[src/rtl/simon_pkg.sv]
// Shared types and constants for the SIMON controller and datapath:
// controller state encoding and the z constant sequences indexed by round.
package simon_pkg;

  typedef enum logic [2:0] {
    IDLE   = 3'd0,
    LDKEY  = 3'd1,
    LDBLK  = 3'd2,
    ROUND  = 3'd3,
    OUTPUT = 3'd4,
    DROP   = 3'd5
  } state_t;

  localparam int unsigned Z_LEN = 62;
  localparam logic [2:0]  Z_NONE = 3'd7;

  // Leftmost character of each published sequence is round 0 (bit Z_LEN-1).
  localparam logic [Z_LEN-1:0] Z0 = 62'b11111010001001010110000111001101111101000100101011000011100110;
  localparam logic [Z_LEN-1:0] Z1 = 62'b10001110111110010011000010110101000111011111001001100001011010;
  localparam logic [Z_LEN-1:0] Z2 = 62'b10101111011100000011010010011000101000010001111110010110110011;
  localparam logic [Z_LEN-1:0] Z3 = 62'b11011011101011000110010111100000010010001010011100110100001111;
  localparam logic [Z_LEN-1:0] Z4 = 62'b11010001111001101011011000100000010111000011001010010011101111;

  // Which z sequence a (word size, key words) geometry uses; Z_NONE if unsupported.
  function automatic logic [2:0] z_select(input int unsigned n, input int unsigned m);
    logic [2:0] sel;
    sel = Z_NONE;
    if      (n == 16 && m == 4) sel = 3'd0;
    else if (n == 24 && m == 3) sel = 3'd0;
    else if (n == 24 && m == 4) sel = 3'd1;
    else if (n == 32 && m == 3) sel = 3'd2;
    else if (n == 32 && m == 4) sel = 3'd3;
    else if (n == 48 && m == 2) sel = 3'd2;
    else if (n == 48 && m == 3) sel = 3'd3;
    else if (n == 64 && m == 2) sel = 3'd2;
    else if (n == 64 && m == 3) sel = 3'd3;
    else if (n == 64 && m == 4) sel = 3'd4;
    return sel;
  endfunction

  // z bit for a given round index; the sequences repeat with period Z_LEN.
  function automatic logic z_bit(input logic [2:0] sel, input int unsigned idx);
    int unsigned pos;
    logic [Z_LEN-1:0] seq;
    pos = (Z_LEN - 1) - (idx % Z_LEN);
    case (sel)
      3'd0:    seq = Z0;
      3'd1:    seq = Z1;
      3'd2:    seq = Z2;
      3'd3:    seq = Z3;
      default: seq = Z4;
    endcase
    return seq[pos];
  endfunction

endpackage

[src/rtl/simon_round_counter.sv]
// Round index counter: clears to 0, steps on enable, saturates at T-1 and
// flags the last round combinationally.
module simon_round_counter #(
  parameter int unsigned T  = 32,
  parameter int unsigned Cb = 5
) (
  input  logic          clk,
  input  logic          rst,
  input  logic          clr,
  input  logic          en,
  output logic [Cb-1:0] count,
  output logic          last_c
);

  localparam logic [Cb-1:0] LAST = Cb'(T - 1);

  assign last_c = (count == LAST);

  always_ff @(posedge clk or posedge rst) begin
    if (rst) begin
      count <= '0;
    end else if (clr) begin
      count <= '0;
    end else if (en && !last_c) begin
      count <= count + Cb'(1);
    end
  end

endmodule

[src/rtl/simon_round_ctrl.sv]
// SIMON sequencing controller: arbitrates key/block loads, steps T rounds and
// holds the result until acknowledged. SIMON_ROUND_CTRL_ERRCHK_EN enables the
// DROP path that discards blocks arriving before any key.
module simon_round_ctrl
  import simon_pkg::*;
#(
  parameter int unsigned N  = 16,
  parameter int unsigned M  = 4,
  parameter int unsigned T  = 32,
  parameter int unsigned Cb = 5
) (
  input  logic          clk,
  input  logic          R,
  input  logic          newKey,
  input  logic          newData,
  input  logic          outAck,
  output logic          loadKey,
  output logic          loadData,
  output logic          keyLoad,
  output logic          blockLoad,
  output logic          roundEn,
  output logic [Cb-1:0] roundCount,
  output logic          outValid,
  output logic          keyValid,
  output logic          err
);

  // Elaboration-time sanity checks on the configuration.
  if (T < 1 || T > (1 << Cb)) begin : g_bad_rounds
    $error("simon_round_ctrl: T must satisfy 1 <= T <= 2**Cb");
  end
  if (z_select(N, M) == Z_NONE) begin : g_bad_geometry
    $error("simon_round_ctrl: unsupported N/M geometry");
  end

  state_t state_q, state_d;
  logic   last_c;
  logic   load_key_d, load_data_d, key_load_d, block_load_d;
  logic   round_en_d, out_valid_d, key_valid_d, err_d;

  simon_round_counter #(.T(T), .Cb(Cb)) u_counter (
    .clk    (clk),
    .rst    (R),
    .clr    (state_d == LDBLK),
    .en     (state_q == ROUND),
    .count  (roundCount),
    .last_c (last_c)
  );

  // Next state, and Moore outputs decoded from the state being entered.
  always_comb begin
    state_d = state_q;
    case (state_q)
      IDLE: begin
        if (newKey)                   state_d = LDKEY;
        else if (newData && keyValid) state_d = LDBLK;
`ifdef SIMON_ROUND_CTRL_ERRCHK_EN
        else if (newData)             state_d = DROP;
`endif
      end
      LDKEY:   state_d = IDLE;
      LDBLK:   state_d = ROUND;
      ROUND:   if (last_c) state_d = OUTPUT;
      OUTPUT:  if (outAck) state_d = IDLE;
      default: state_d = IDLE;
    endcase

    load_key_d   = (state_d == LDKEY);
    key_load_d   = (state_d == LDKEY);
    block_load_d = (state_d == LDBLK);
    round_en_d   = (state_d == ROUND);
    out_valid_d  = (state_d == OUTPUT);
    key_valid_d  = keyValid | (state_d == LDKEY);
`ifdef SIMON_ROUND_CTRL_ERRCHK_EN
    load_data_d  = (state_d == LDBLK) | (state_d == DROP);
    err_d        = (state_d == DROP);
`else
    load_data_d  = (state_d == LDBLK);
    err_d        = 1'b0;
`endif
  end

  always_ff @(posedge clk or posedge R) begin
    if (R) begin
      state_q   <= IDLE;
      loadKey   <= 1'b0;
      loadData  <= 1'b0;
      keyLoad   <= 1'b0;
      blockLoad <= 1'b0;
      roundEn   <= 1'b0;
      outValid  <= 1'b0;
      keyValid  <= 1'b0;
    end else begin
      state_q   <= state_d;
      loadKey   <= load_key_d;
      loadData  <= load_data_d;
      keyLoad   <= key_load_d;
      blockLoad <= block_load_d;
      roundEn   <= round_en_d;
      outValid  <= out_valid_d;
      keyValid  <= key_valid_d;
    end
  end

`ifdef SIMON_ROUND_CTRL_ERRCHK_EN
  always_ff @(posedge clk or posedge R) begin
    if (R) err <= 1'b0;
    else   err <= err_d;
  end
`else
  assign err = 1'b0;
  logic unused_err_d;
  assign unused_err_d = err_d;
`endif

endmodule

[config.mk]
export PLATFORM = asap7
export DESIGN_NAME = simon_round_ctrl
export DESIGN_NICKNAME = d
export VERILOG_FILES = /design/src/rtl/simon_pkg.sv /design/src/rtl/simon_round_counter.sv /design/src/rtl/simon_round_ctrl.sv
export SDC_FILE = /design/constraint.sdc
export NUM_CORES = 1
export LEC_CHECK = 0
export BUFFER_PORTS_ARGS = -buffer_cell BUFx2_ASAP7_75t_R
export CAP_MARGIN = 5
export CORE_MARGIN = 1
export CORE_UTILIZATION = 35
export CORNER = TC
export CTS_CLUSTER_DIAMETER = 20
export DETAILED_ROUTE_END_ITERATION = 10
export PLACE_DENSITY = 0.56
export SYNTH_ARGS = -nofsm -noshare
export SYNTH_HDL_FRONTEND = slang
export SYNTH_HIERARCHICAL = 1
export SYNTH_MINIMUM_KEEP_SIZE = 0
export SYNTH_SLANG_ARGS = --single-unit
[constraint.sdc]
# times in ps, capacitances in fF
create_clock -name clk -period 600 [get_ports clk]
set_input_delay 60 -clock clk [delete_from_list [all_inputs] [get_ports clk]]
set_output_delay 60 -clock clk [all_outputs]
set_load 1 [all_outputs]
[asap7_excerpts/config.mk]
# Some lines of asap7/config.mk
# The design's config.mk overrides what is set with ?=.
export DONT_USE_CELLS          = *x1p*_ASAP7* *xp*_ASAP7*
export DONT_USE_CELLS          += SDF* ICG*
export IO_PLACER_H             ?= M4
export IO_PLACER_V             ?= M5
export MIN_ROUTING_LAYER       ?= M2
export MIN_CLK_ROUTING_LAYER   ?= M4
export MAX_ROUTING_LAYER       ?= M7
[asap7_excerpts/tech.lef]
# Some lines of asap7/lef/asap7_tech_1x_201209.lef
LAYER M1
  TYPE ROUTING ;
  DIRECTION VERTICAL ;
  PITCH 0.036 ;
  WIDTH 0.018 ;
END M1
LAYER M2
  TYPE ROUTING ;
  DIRECTION HORIZONTAL ;
  WIDTH 0.018 ;
  PITCH 0.045 0.036 ;
END M2
LAYER M3
  TYPE ROUTING ;
  DIRECTION VERTICAL ;
  PITCH 0.036 ;
  WIDTH 0.018 ;
END M3
LAYER M4
  TYPE ROUTING ;
  DIRECTION HORIZONTAL ;
  PITCH 0.048 ;
  WIDTH 0.024 ;
END M4
LAYER M5
  TYPE ROUTING ;
  DIRECTION VERTICAL ;
  PITCH 0.048 ;
  WIDTH 0.024 ;
END M5
LAYER M6
  TYPE ROUTING ;
  DIRECTION HORIZONTAL ;
  PITCH 0.064 ;
  WIDTH 0.032 ;
END M6
LAYER M7
  TYPE ROUTING ;
  DIRECTION VERTICAL ;
  PITCH 0.064 ;
  WIDTH 0.032 ;
  TYPE ROUTING ;
  DIRECTION VERTICAL ;
END M7
# Some lines of asap7/lef/asap7sc7p5t_28_R_1x_220121a.lef
SITE asap7sc7p5t
  CLASS CORE ;
  SIZE 0.054 BY 0.270 ;
END asap7sc7p5t
[asap7_excerpts/setRC.tcl]
# Some lines of asap7/setRC.tcl
# Resistance in kohm and capacitance in fF, per um of wire. Final timing uses extracted values instead.
set_layer_rc -layer M2 -resistance 4.62311E-02 -capacitance 1.84542E-01
set_layer_rc -layer M3 -resistance 3.63251E-02 -capacitance 1.53955E-01
set_layer_rc -layer M4 -resistance 2.03083E-02 -capacitance 1.89434E-01
set_layer_rc -layer M5 -resistance 1.93005E-02 -capacitance 1.71593E-01
set_layer_rc -layer M6 -resistance 1.18619E-02 -capacitance 1.76146E-01
set_layer_rc -layer M7 -resistance 1.25311E-02 -capacitance 1.47030E-01
set_wire_rc -signal -resistance 3.23151E-02 -capacitance 1.73323E-01
set_wire_rc -clock -resistance 5.13971E-02 -capacitance 1.44549E-01
[asap7_excerpts/cells.lib]
/* An excerpt, not the whole library; the values are those that the flow read. Cells: for some kinds
   of gate, the type with the most total area after synthesis of the first run. Some cells of the
   worst setup path after synthesis of the first run are included. Delay tables are given for some
   arcs of that path, cut to the rows and columns near its slews and loads. The other tables are
   samples, cut to their first index points. Units and nominal conditions, the same in each file,
   are given once. Everything else is left out. */
/* asap7/lib/NLDM/asap7sc7p5t_INVBUF_RVT_TT_nldm_220122.lib.gz */
library (asap7sc7p5t_INVBUF_RVT_TT_nldm_211120) {
  delay_model : table_lookup;
  capacitive_load_unit (1,ff);
  leakage_power_unit : "1pW";
  time_unit : "1ps";
  voltage_unit : "1V";
  nom_temperature : 25;
  nom_voltage : 0.7;
  operating_conditions (PVT_0P7V_25C) {
    process : 1;
    temperature : 25;
    voltage : 0.7;
  }
  lu_table_template (delay_template_7x7_x1) {
    variable_1 : input_net_transition;
    variable_2 : total_output_net_capacitance;
  }
  cell (BUFx6f_ASAP7_75t_R) {
    area : 0.1458;
    pin (Y) {
      direction : output;
      function : "A";
      timing () {
        related_pin : "A";
        timing_sense : positive_unate;
        timing_type : combinational;
        cell_fall (delay_template_7x7_x1) {
          index_1 ("5, 10, 20, 40");
          index_2 ("2.88, 5.76");
          values ( \
            "15.8558, 18.1043", \
            "17.6858, 19.9362", \
            "21.2604, 23.4789", \
            "27.2737, 29.6023" \
          );
        }
      }
    }
    pin (A) {
      direction : input;
      capacitance : 1.20287;
      rise_capacitance : 1.20169;
      fall_capacitance : 1.20287;
    }
  }
  cell (INVx1_ASAP7_75t_R) {
    area : 0.04374;
    leakage_power () {
      value : 51.1588;
    }
    pin (Y) {
      direction : output;
      function : "!A";
      timing () {
        related_pin : "A";
        timing_sense : negative_unate;
        timing_type : combinational;
        cell_rise (delay_template_7x7_x1) {
          index_1 ("5, 10, 20");
          index_2 ("0.72, 1.44, 2.88");
          values ( \
            "6.90715, 9.84125, 15.5755", \
            "8.69936, 11.6159, 17.3129", \
            "11.5932, 15.2686, 21.1646" \
          );
        }
        cell_fall (delay_template_7x7_x1) {
          index_1 ("5, 10");
          index_2 ("0.72, 1.44, 2.88");
          values ( \
            "6.00518, 8.39622, 13.0781", \
            "7.71302, 10.1596, 14.8368" \
          );
        }
      }
    }
    pin (A) {
      direction : input;
      capacitance : 0.619928;
      rise_capacitance : 0.619928;
      fall_capacitance : 0.619647;
    }
  }
}
/* asap7/lib/NLDM/asap7sc7p5t_OA_RVT_TT_nldm_211120.lib.gz */
library (asap7sc7p5t_OA_RVT_TT_nldm_211120) {
  lu_table_template (delay_template_7x7_x1) {
    variable_1 : input_net_transition;
    variable_2 : total_output_net_capacitance;
  }
  cell (OA211x2_ASAP7_75t_R) {
    area : 0.11664;
    leakage_power () {
      value : 158.446;
    }
    pin (Y) {
      direction : output;
      function : "(A1 * B * C) + (A2 * B * C)";
      timing () {
        related_pin : "A1";
        timing_sense : positive_unate;
        timing_type : combinational;
        cell_fall (delay_template_7x7_x1) {
          index_1 ("5, 10");
          index_2 ("1.44, 2.88");
          values ( \
            "31.6938, 35.6554", \
            "32.9037, 36.8356" \
          );
        }
      }
    }
    pin (A1) {
      direction : input;
      capacitance : 0.488092;
      rise_capacitance : 0.483123;
      fall_capacitance : 0.488092;
    }
    pin (A2) {
      direction : input;
      capacitance : 0.516908;
      rise_capacitance : 0.516651;
      fall_capacitance : 0.516908;
    }
    pin (B) {
      direction : input;
      capacitance : 0.393812;
      rise_capacitance : 0.393812;
      fall_capacitance : 0.387549;
    }
    pin (C) {
      direction : input;
      capacitance : 0.404454;
      rise_capacitance : 0.404454;
      fall_capacitance : 0.395856;
    }
  }
}
/* asap7/lib/NLDM/asap7sc7p5t_SEQ_RVT_TT_nldm_220123.lib */
library (asap7sc7p5t_SEQ_RVT_TT_nldm_220123) {
  lu_table_template (delay_template_7x7) {
    variable_1 : input_net_transition;
    variable_2 : total_output_net_capacitance;
  }
  power_lut_template (passive_power_template_7x1) {
    variable_1 : input_transition_time;
  }
  cell (DFFASRHQNx1_ASAP7_75t_R) {
    area : 0.37908;
    leakage_power () {
      value : 288.555;
    }
    pin (QN) {
      direction : output;
      function : "IQN";
      timing () {
        related_pin : "CLK";
        timing_sense : non_unate;
        timing_type : rising_edge;
        cell_fall (delay_template_7x7) {
          index_1 ("5, 10");
          index_2 ("2.88, 5.76");
          values ( \
            "67.2161, 80.6453", \
            "68.9454, 82.3745" \
          );
        }
      }
    }
    pin (CLK) {
      direction : input;
      capacitance : 0.462899;
      rise_capacitance : 0.462899;
      fall_capacitance : 0.461096;
      internal_power () {
        when : "(!D * !RESETN * !SETN * !QN)";
        rise_power (passive_power_template_7x1) {
          index_1 ("5, 10, 20");
          values ( \
            "0.267014, 0.264108, 0.259228" \
          );
        }
      }
    }
    pin (D) {
      direction : input;
      capacitance : 0.561679;
      rise_capacitance : 0.561679;
      fall_capacitance : 0.558755;
    }
    pin (RESETN) {
      direction : input;
      capacitance : 0.73979;
      rise_capacitance : 0.73979;
      fall_capacitance : 0.737324;
    }
    pin (SETN) {
      direction : input;
      capacitance : 1.07945;
      rise_capacitance : 1.07724;
      fall_capacitance : 1.07945;
    }
    ff (IQN,IQNN) {
      clear : "!SETN";
      clocked_on : "CLK";
      next_state : "!D";
      preset : "!RESETN";
    }
  }
}
/* asap7/lib/NLDM/asap7sc7p5t_SIMPLE_RVT_TT_nldm_211120.lib.gz */
library (asap7sc7p5t_SIMPLE_RVT_TT_nldm_211120) {
  lu_table_template (delay_template_7x7_x1) {
    variable_1 : input_net_transition;
    variable_2 : total_output_net_capacitance;
  }
  cell (OR2x6_ASAP7_75t_R) {
    area : 0.17496;
    leakage_power () {
      value : 404.857;
    }
    pin (Y) {
      direction : output;
      function : "(A) + (B)";
      timing () {
        related_pin : "B";
        timing_sense : positive_unate;
        timing_type : combinational;
        cell_fall (delay_template_7x7_x1) {
          index_1 ("5, 10, 20");
          index_2 ("2.88, 5.76");
          values ( \
            "25.7207, 28.5642", \
            "27.1127, 29.956", \
            "29.7347, 32.5773" \
          );
        }
      }
    }
    pin (A) {
      direction : input;
      capacitance : 1.01676;
      rise_capacitance : 1.01676;
      fall_capacitance : 1.01614;
    }
    pin (B) {
      direction : input;
      capacitance : 1.00292;
      rise_capacitance : 0.98079;
      fall_capacitance : 1.00292;
    }
  }
  cell (OR3x1_ASAP7_75t_R) {
    area : 0.08748;
    pin (Y) {
      direction : output;
      function : "(A) + (B) + (C)";
      timing () {
        related_pin : "C";
        timing_sense : positive_unate;
        timing_type : combinational;
        cell_fall (delay_template_7x7_x1) {
          index_1 ("10, 20, 40, 80");
          index_2 ("0.72, 1.44");
          values ( \
            "29.074, 32.6708", \
            "31.1625, 34.7543", \
            "34.8504, 38.4776", \
            "40.131, 43.9123" \
          );
        }
      }
    }
    pin (A) {
      direction : input;
      capacitance : 0.591509;
      rise_capacitance : 0.591509;
      fall_capacitance : 0.589412;
    }
    pin (B) {
      direction : input;
      capacitance : 0.553062;
      rise_capacitance : 0.541743;
      fall_capacitance : 0.553062;
    }
    pin (C) {
      direction : input;
      capacitance : 0.553348;
      rise_capacitance : 0.540973;
      fall_capacitance : 0.553348;
    }
  }
}
# Cells and area after synthesis of the first run, for the excerpt's cell types
# synth_cells_by_type
lib_cell	count	area_um2
DFFASRHQNx1	12	4.549
INVx1	16	0.700
OA211x2	3	0.350
OR2x6	2	0.350
OR3x1	4	0.350
BUFx6f	1	0.146
other types (17)	27	2.624
all cells	65	9.069

# Slew, load and delay along the worst setup path after synthesis of the first run
# No wires, ideal clock.
# synth_path_start
kind	register to register
launch_clock_arrival_ps	0.0
# synth_path_arcs
lib_cell	arc	edge_in_out	in_slew_ps	load_fF	arc_delay_ps	t_out_ps
DFFASRHQNx1	CLK to QN	rise to fall	0.0	3.99	70.7	70.7
OR3x1	C to Y	fall to fall	45.2	1.07	37.3	108.0
OR3x1	C to Y	fall to fall	14.9	0.62	29.6	137.6
INVx1	A to Y	fall to rise	12.3	0.62	8.9	146.5
INVx1	A to Y	rise to fall	9.6	1.04	8.7	155.2
OA211x2	A1 to Y	fall to fall	9.6	1.20	32.2	187.3
BUFx6f	A to Y	fall to fall	15.0	2.58	19.2	206.6
OR2x6	B to Y	fall to fall	7.7	0.56	24.2	230.8
# synth_capture
t_arrival_ps	230.8
required_time_ps	591.6
setup_slack_ps	360.8

==> metrics.md, run 1 <==
| Metric | Value |
|---|---|
| RSZ-0062 raised after global routing | no |
| Final period util | 40.9% |
| Area of the core | 24.4 um2 |
| Boundary Pins | 18 |
| Routed WL | between 150 and 200 um |
| Largest area contributor in the synthesized netlist | DFFASRHQNx1 |
| Yosys warns | 33 |
| Slowest-stage cell, CP | DFFASRHQNx1 |
| Max Buffers Root-to-Sink | 2 |
| CP endpoint kind | flop |
| Pwr Total | 0.000111 W |
| CTS clk-pin slew, worst paths | around 24 ps |
| Synth top area share | 50.2% |
| Worst EP required | 624 ps |
| Min cycle time layout | 245 ps |
| Setup tns final | 0 ps |
| Total grt overflow | 0 |
| Drt wl/cell | between 1 and 1.5 um |
| First-pass GRT wire length | about 270 um |
| Area Growth Syn to Fin | 29.6% |
| Commonest non-fill, non-tap cell in the layout | BUFx2 |
| Initial Util | a little under two fifths |
| Post-route ant nets | 0 |
| Final setup viols | 0 |
| Crit start category | flop |
| WS Path Type | flop to flop |
| H-Tree Depth | 1 |
| Number of global-route vias before repair | 622 |
| CTS sink cnt | 12 |
| CP delay by family, top | simple AND/OR/NAND/NOR gates |
| Maximum VDD drop | about 2.8 mV |
| R2r startpoint | u_counter/count[3] |
| Remaining DRCs | 0 |
| Hold_buf cts | 0 |
| Slew Viols, Final | 0 |
| Cell variety after synth | 23 |
| Worst slew pin tran | approximately 64 ps |
| M4 Routed Length | ~14 um |
| Cell Pwr Density | 9440 nW/um2 |
| Floorplan row count | 18 |
| CTS tree | built |
| Detailed Place HPWL | between 100 and 150 um |
| Final hold violations | 0 |
| DIE WIDTH | between 7 and 8 um |
| Port-buffer cells | 16 |
| Worst min path class | input pin to async pin |
| Avg Inst Size Synth | between 0.1 and 0.15 um2 |
| Slew margin rel. | between 80 and 90% |
| Gr usage total | approximately 4.2% |
| Status | finished, final reports clean |
| TritonRoute pass-1 iters | 2 |
| Worst setup path start | u_counter/count[3] |
| Post-synthesis sequential area ratio | 50.2% |
| Postcts setup bufs | 0 |
| Mapped cell area | 9.07 um2 |
| Via count | 634 |
| Max Fclk | slightly above 4000 MHz |
| Post-cts resize count | 0 |
| Leakage | approximately 7.4 nW |
| Critical Path Max Stage Delay | just over 80 ps |
| Largest net degree at the start of global routing | 8 |
| Maxcap violations | 0 |
| CTS root buf | BUFx2 |
| Ranking of synthesized cells by area | DFFASRHQNx1, INVx1, OA211x2 |
| M3 WL | 65 um |
| Crit path buf inv count | 2 |
| Drt initial violations | 17 |
| Routability-driven placement congestion ratio | approximately 0.46 |
| Number of synthesized register bits | 12 |
| Vias/cell | 4.99 |
| Die height | roughly 7 um |
| Commonest non-fill, non-tap cells in the layout | BUFx2, INVx1, DFFASRHQNx1, TIEHIx1, OR3x1 |
| Worst-path fanout max | 5 |
| Final nets | 97 |
| Die area | 50.3 um2 |
| DRT M2 WL | approximately 61 um |
| Cells after Synth | between 60 and 70 |
| TritonCTS Buffers | 3 |
| Critical Path, Cell by Cell | OR3x1 -> OR3x1 -> INVx1 -> INVx1 -> OR4x2 -> NAND2x1 |
| Share of cells above drive strength 1 | a little over a third |
| Clock Skew | approximately 2.7 ps |
| Clk Latency, worst-skew pair | just over 40 ps |
| ANT cells | 0 |
| CP Data Arrival Time | 269 ps |
cell families after synthesis:
kind of cell	Yosys count	share of synthesized area (%)
simple gates	20	24.8
other cells	3	1.45
flops	12	50.2
buf+inv	22	13.0
compound gates	8	10.6
report_power, final:
group / switching (W) / leakage, nW / total (W) / internal, W
combinational: 0.0000206 / 4.82 / 0.0000457 / 0.0000250
sequential: 0.0000122 / 2.09 / 0.0000467 / 0.0000345
clock: 0.00000798 / 0.443 / 0.0000186 / 0.0000107
total: 0.0000408 / 7.36 / 0.000111 / 0.0000702
synthesized netlist by cell type:
master,instances
AO21x1,1
INVx2,2
INVx1,16
OA211x2,3
NOR2x1,3
AND5x2,1
OAI21x1,2
AND3x1,2
OR4x1,2
OR2x6,2
OR5x1,1
DFFASRHQNx1,12
AOI21x1,1
AOI211x1,1
BUFx2,3
OR3x1,4
TIEHIx1,2
TIELOx1,1
BUFx6f,1
OR4x2,1
AND4x2,1
NAND2x1,1
OR2x2,2
metal layers:
metal	share of wire (%)	vias up	GRT usage [%]
M1	-	240	-
M2	40	351	9.24
M3	43	31	6.84
M4	9.3	12	2.25
M5	6.6	0	2.56
M6	0	0	0
M7	0	-	0
worst paths after layout:
check / endpoint / slack (ps) / depth (start not counted)
setup / recovery: outValid / 355 / 6
hold / removal: u_counter/count[4] / 22 / 2
setup reg to reg: outValid / 355 / 6
hold reg to reg: u_counter/count[4] / 69 / 1
max in group asynchronous: outValid / 554 / 2
min in group clk: outValid / 38 / 3
registers in the layout, indices dropped and copies added, names as in the netlist:
| register | flops |
|---|---|
| u_counter/count | 5 |
| state_q | 2 |
| blockLoad | 1 |
| keyLoad | 1 |
| keyValid | 1 |
| outValid | 1 |
| roundEn | 1 |
metrics by stage:
stage	hold slack (ps)	instances	utilization (%)	area, um2	setup WS, ps
3_5_place_dp	69.5	123	46.5	11.4	358
4_1_cts	22.2	127	48.1	11.8	356
2_1_floorplan	49.5	75	-	9.51	361
3_3_place_gp	68.7	123	46.5	11.4	361
6_report	21.8	127	48.1	11.8	355
5_1_grt	22.7	127	48.1	11.8	351
final cells by class:
type	count	area, um2
well taps	36	1.05
inverters	18	0.816
clock buffers	4	0.394
repair buffers	16	1.17
fillers	143	12.7
tie cells	13	0.569
flip-flops and latches	12	4.55
multi-input cells	28	3.21
No activity file was read; power rests on OpenSTA's default activity.
==> run 2: changes to the inputs <==
clock period = 255 ps   (was 600 ps; I/O delays follow)
==> run 2 against run 1 <==
Sequential cell count did not move. Clock-buffer cell count unchanged. Routed wire length did not move. Largest cell class unchanged. Worst hold slack got worse by 18 ps. Final area is 3.6% higher. Clock power is 140% higher. Critical path depth did not move. Cell count up 3.9%.
==> metrics.md, run 2 (synthesis gave the netlist of run 1 again) <==
| Metric | Value |
|---|---|
| Final setup viols | 0 |
| Min cycle time layout | 235 ps |
| Reg with most FFs | u_counter/count |
| Worst slew pin tran | between 60 and 70 ps |
| CTS tree | built |
| Floorplan row count | 18 |
| Leakage | around 7.9 nW |
| Area of the core | ~24 um2 |
| RSZ-0062 raised after global routing | no |
| Maximum VDD drop | 7.12 mV |
| Via count | between 600 and 700 |
| Final worst setup slack | 20.4 ps |
| Critical Path Max Stage Delay | about 71 ps |
| Share of cells above drive strength 1 | 38.5% |
| Final nets | ~100 |
| CP Data Arrival Time | roughly 260 ps |
| Postcts setup bufs | 0 |
| Setup tns final | 0 ps |
| Status | finished, final reports clean |
| Detailed Place HPWL | roughly 120 um |
| Slew Viols, Final | 0 |
| Final period util | between 90% and 100% |
| Die area | slightly above 50 um2 |
| Fillers | 150 |
| Max Buffers Root-to-Sink | 2 |
| Clock Skew | 2.79 ps |
| Setup WS pre-CTS | roughly 24 ps |
| Max reg flops | 5 |
| Cell Pwr Density | 22400 nW/um2 |
| Gr usage total | about 4.1% |
| Total grt overflow | 0 |
| First-pass GRT wire length | roughly 250 um |
| Routed WL | 151 um |
| Drt initial violations | 14 |
| CP endpoint kind | flop |
| Final Util | 49.9% |
| Maxcap violations | 0 |
| ANT cells | 0 |
| CTS sink cnt | 12 |
| TritonRoute pass-1 iters | 3 |
| Min Hold Slack | between 4 and 5 ps |
| Clk Latency, worst-skew pair | about 41 ps |
| Number of global-route vias before repair | between 500 and 600 |
| Area Growth Syn to Fin | 34.2% |
| Slowest-stage cell, CP | DFFASRHQNx1 |
| Worst EP required | 279 ps |
| Slew margin rel. | ~81% |
| Vias/cell | around 4.7 |
| Reg-to-reg setup timing slack | 20 ps |
| Post-route ant nets | 0 |
| Worst-path fanout max | 4 |
| Commonest non-fill, non-tap cells in the layout | BUFx2, INVx1, DFFASRHQNx1, TIEHIx1 |
| Critical Path, Cell by Cell | OR3x1 -> OR3x1 -> INVx1 -> INVx1 -> OR4x2 -> NAND2x1 |
| Multi-input logic area | between 3 and 4 um2 |
| Die height | ~7 um |
| CTS clk-pin slew, worst paths | 23 ps |
| Top Registers | u_counter/count x5, state_q x2 |
| Post-cts resize count | 0 |
| H-Tree Depth | 1 |
| Boundary Pins | 18 |
| Commonest non-fill, non-tap cell in the layout | BUFx2 |
| Remaining DRCs | 0 |
| Initial Util | a little under two fifths |
| Routability-driven placement congestion ratio | roughly 0.47 |
| Worst min path class | input pin to async pin |
| Crit start category | flop |
| FF/Latch Area | roughly 4.5 um2 |
| Largest net degree at the start of global routing | 8 |
| WS Path Type | flop to flop |
| Port-buffer cells | 16 |
| Max Fclk | between 4000 and 5000 MHz |
| Final hold violations | 0 |
| TritonCTS Buffers | 3 |
| DIE WIDTH | about 7 um |
| Drt wl/cell | 1.14 um |
| CTS root buf | BUFx2 |
-- run 2: metal layers --
| layer | GRT usage (%) | wire [um] | up-vias | share of wire, % |
|---|---|---|---|---|
| M1 | - | - | 250 | - |
| M2 | 8.96 | 57 | 321 | 38 |
| M3 | 6.46 | 64 | 38 | 42 |
| M4 | 2.34 | 19 | 13 | 13 |
| M5 | 2.65 | 10 | 0 | 6.6 |
| M6 | 0 | 0 | 0 | 0 |
| M7 | 0 | 0 | - | 0 |
-- run 2: area by class of cell --
class / instances / area share [%]
tap: 36 / 8.62
tie: 13 / 4.67
clock buffer: 4 / 3.23
timing repair buffer: 21 / 13.1
multi-input combinational: 28 / 26.3
inverter: 18 / 6.71
sequential: 12 / 37.4
-- run 2: critical path, delay by kind of cell (launching register included) --
family,cells,cell delay [ps]
buffers and inverters,2,18
DFF,1,71
and+or+nand+nor,4,127
-- run 2: repair_timing --
action                     in CTS  in global routing
hold endpoints to repair       12                  0
setup endpoints to repair       0                  0
hold buffers                    1                  0
-- run 2: where the power goes --
group	switching [W]	leakage [nW]	internal (W)	total, W
combinational	0.0000592	5.33	0.0000696	0.000129
sequential	0.0000194	2.09	0.0000811	0.000100
clock	0.0000189	0.443	0.0000251	0.0000440
-- run 2: worst paths after layout --
kind	from	to	cells after the start
setup / recovery	u_counter/count[2]	outValid	6
hold / removal	R	u_counter/count[4]	3
setup reg to reg	u_counter/count[2]	outValid	6
hold reg to reg	u_counter/count[4]	u_counter/count[4]	2
max in group asynchronous	R	outValid	3
min in group clk	newKey	keyLoad	2
-- run 2: per-stage QoR --
stage | total power, W | cell area [um2] | instances
after global routing | 0.000285 | 12.2 | 132
final | 0.000273 | 12.2 | 132
after CTS | 0.000275 | 12.2 | 132
after detailed placement | 0.000232 | 11.7 | 127
after global placement | 0.000231 | 11.7 | 127
after floorplan | 0.000197 | 9.51 | 75
==> run 3: changes to the inputs <==
CORE_MARGIN = 1.5   (was 1)
==> run 3 against run 2 <==
Sequential power barely moved. Via count rose by 3.4%. Combinational power up 6%. Critical path depth stayed put. Cell count is 0.76% higher. Global-route usage decreased by 0.84 points. Setup slack lost 1.0 ps. Clock-buffer cell count is the same. Core utilization is 0.18 points lower. Fmax fell by 0.43%. Sequential share of layout area down 0.27 points. Register-to-register slack about the same.
==> metrics.md, run 3 (synthesis gave the netlist of run 1 again) <==
| Metric | Value |
|---|---|
| Routability-driven placement congestion ratio | 0.508 |
| ANT cells | 0 |
| Final period util | between 90% and 100% |
| Initial Util | 36.8% |
| Worst slew pin tran | between 50 and 60 ps |
| FF/Latch Area | about 4.5 um2 |
| Floorplan row count | 18 |
| Setup WS pre-CTS | roughly 23 ps |
| Worst min path class | input pin to flop |
| Clock Power Share | about 16% |
| R2r startpoint | u_counter/count[2] |
| Reg2Reg Depth | 6 |
| Total grt overflow | 0 |
| Routed WL | between 150 and 200 um |
| Cell Int Power | 0.000179 W |
| First-pass GRT wire length | 275 um |
| WS Path Type | flop to flop |
| Slew margin rel. | roughly four fifths |
| Sw Share | a little over a third |
| Area of the core | ~25 um2 |
| Share of cells above drive strength 1 | 39.2% |
| Vias/cell | between 4 and 5 |
| DIE WIDTH | 8.09 um |
| TritonCTS Buffers | 3 |
| Commonest non-fill, non-tap cell in the layout | BUFx2 |
| TritonRoute pass-1 iters | 3 |
| Min cycle time layout | about 240 ps |
| Post-cts resize count | 0 |
| Clk Latency, worst-skew pair | roughly 41 ps |
| Multi-input logic area | roughly 3.2 um2 |
| Commonest non-fill, non-tap cells in the layout | BUFx2, INVx1, DFFASRHQNx1, TIEHIx1, BUFx3 |
| CTS root buf | BUFx2 |
| CP endpoint kind | flop |
| CTS tree | built |
| CTS clk-pin slew, worst paths | roughly 24 ps |
| H-Tree Depth | 1 |
| Worst EP required | between 200 and 300 ps |
| Status | finished, final reports clean |
| DRT M2 WL | 62 um |
| M3 WL | between 60 and 70 um |
| Cell Pwr Density | between 20000 and 25000 nW/um2 |
| Worst-path fanout max | 4 |
| Min Hold Slack | 3.47 ps |
| Worst setup path start | u_counter/count[2] |
| Reg-to-reg setup timing slack | about 19 ps |
| Leakage | around 8.0 nW |
| Largest net degree at the start of global routing | 8 |
| Crit start category | flop |
| CTS sink cnt | 12 |
| Area Growth Syn to Fin | 35.2% |
| Detailed Place HPWL | approximately 130 um |
| Post-route ant nets | 0 |
| Hold_buf cts | 1 |
| Port-buffer cells | 16 |
| Final setup viols | 0 |
| Flop pwr share | 34.7% |
| Postcts setup bufs | 0 |
| Clock Skew | 2.98 ps |
| Top Registers | u_counter/count x5, state_q x2 |
| Setup tns final | 0 ps |
| Gr usage total | under 10% |
| Die area | about 65 um2 |
| Drt wl/cell | 1.21 um |
| Maximum VDD drop | slightly above 7 mV |
| Number of global-route vias before repair | between 600 and 700 |
| Final Util | approximately 50% |
| Boundary Pins | 18 |
| Final worst setup slack | 19.4 ps |
| Setup crit end | outValid |
| Die height | between 8 and 9 um |
| Slew Viols, Final | 0 |
| M4 Routed Length | ~19 um |
| Reg-to-Reg End | outValid |
| Via count | between 600 and 700 |
| Drt initial violations | 20 |
| Max Buffers Root-to-Sink | 2 |
| Reg with most FFs | u_counter/count |
| CP Data Arrival Time | roughly 260 ps |
| Max Fclk | between 4000 and 5000 MHz |
| Sw Pwr | ~0.0001 W |
| Final hold violations | 0 |
| Comb pwr share | between 40% and 50% |
| Maxcap violations | 0 |
| Remaining DRCs | 0 |
| Fillers | 151 |
| RSZ-0062 raised after global routing | no |
| Final nets | 103 |
| Max reg flops | 5 |
[run 3: cell count changes in the layout (fill, tap and decap cells not counted), sizes merged]
cell  previous run  this run
BUF             25        26
[run 3: power by group through the flow]
stage / registers [W] / clock network [W] / logic (W)
floorplan: 0.000107 / 0 / 0.0000894
global placement: 0.0000985 / 0 / 0.000137
detailed placement: 0.0000987 / 0 / 0.000137
CTS: 0.0000969 / 0.0000448 / 0.000138
global route: 0.0000982 / 0.0000471 / 0.000145
finish: 0.0000966 / 0.0000444 / 0.000137
[run 3: metrics by stage]
| step | cells | instance area, um2 | power [W] |
|---|---|---|---|
| final | 133 | 12.3 | 0.000278 |
| after global routing | 133 | 12.3 | 0.000290 |
| after CTS | 133 | 12.3 | 0.000280 |
| after detailed placement | 128 | 11.8 | 0.000236 |
| after global placement | 128 | 11.8 | 0.000236 |
| after floorplan | 75 | 9.51 | 0.000197 |
[run 3: worst min-delay path by stage]
stage | cells after the start | start | end
2_1_floorplan | 1 | R | u_counter/count[0]
3_3_place_gp | 2 | R | u_counter/count[4]
3_5_place_dp | 2 | R | u_counter/count[4]
4_1_cts | 3 | outAck | outValid
5_1_grt | 3 | outAck | outValid
6_report | 3 | outAck | outValid
[run 3: layout make-up]
cell class	instances	area share [%]
clock buffer	4	3.21
tap	36	8.56
timing repair buffer	22	13.7
inverter	18	6.66
multi-input combinational	28	26.2
tie	13	4.64
sequential	12	37.1
[run 3: worst max-delay path, stage by stage, from the launching register on]
cell         delay, ps
DFFASRHQNx1         72
OR3x1               37
OR3x1               30
INVx1                9
INVx1                9
OR4x2               45
NAND2x1             14
[run 3: routing by layer]
layer | global-route usage, % | part of all wire (%) | vias up
M1 | - | - | 252
M2 | 6.49 | 39 | 343
M3 | 5.41 | 42 | 36
M7 | 0 | 0 | -
M6 | 0 | 0 | 0
M4 | 2.21 | 12 | 12
M5 | 1.94 | 6.8 | 0
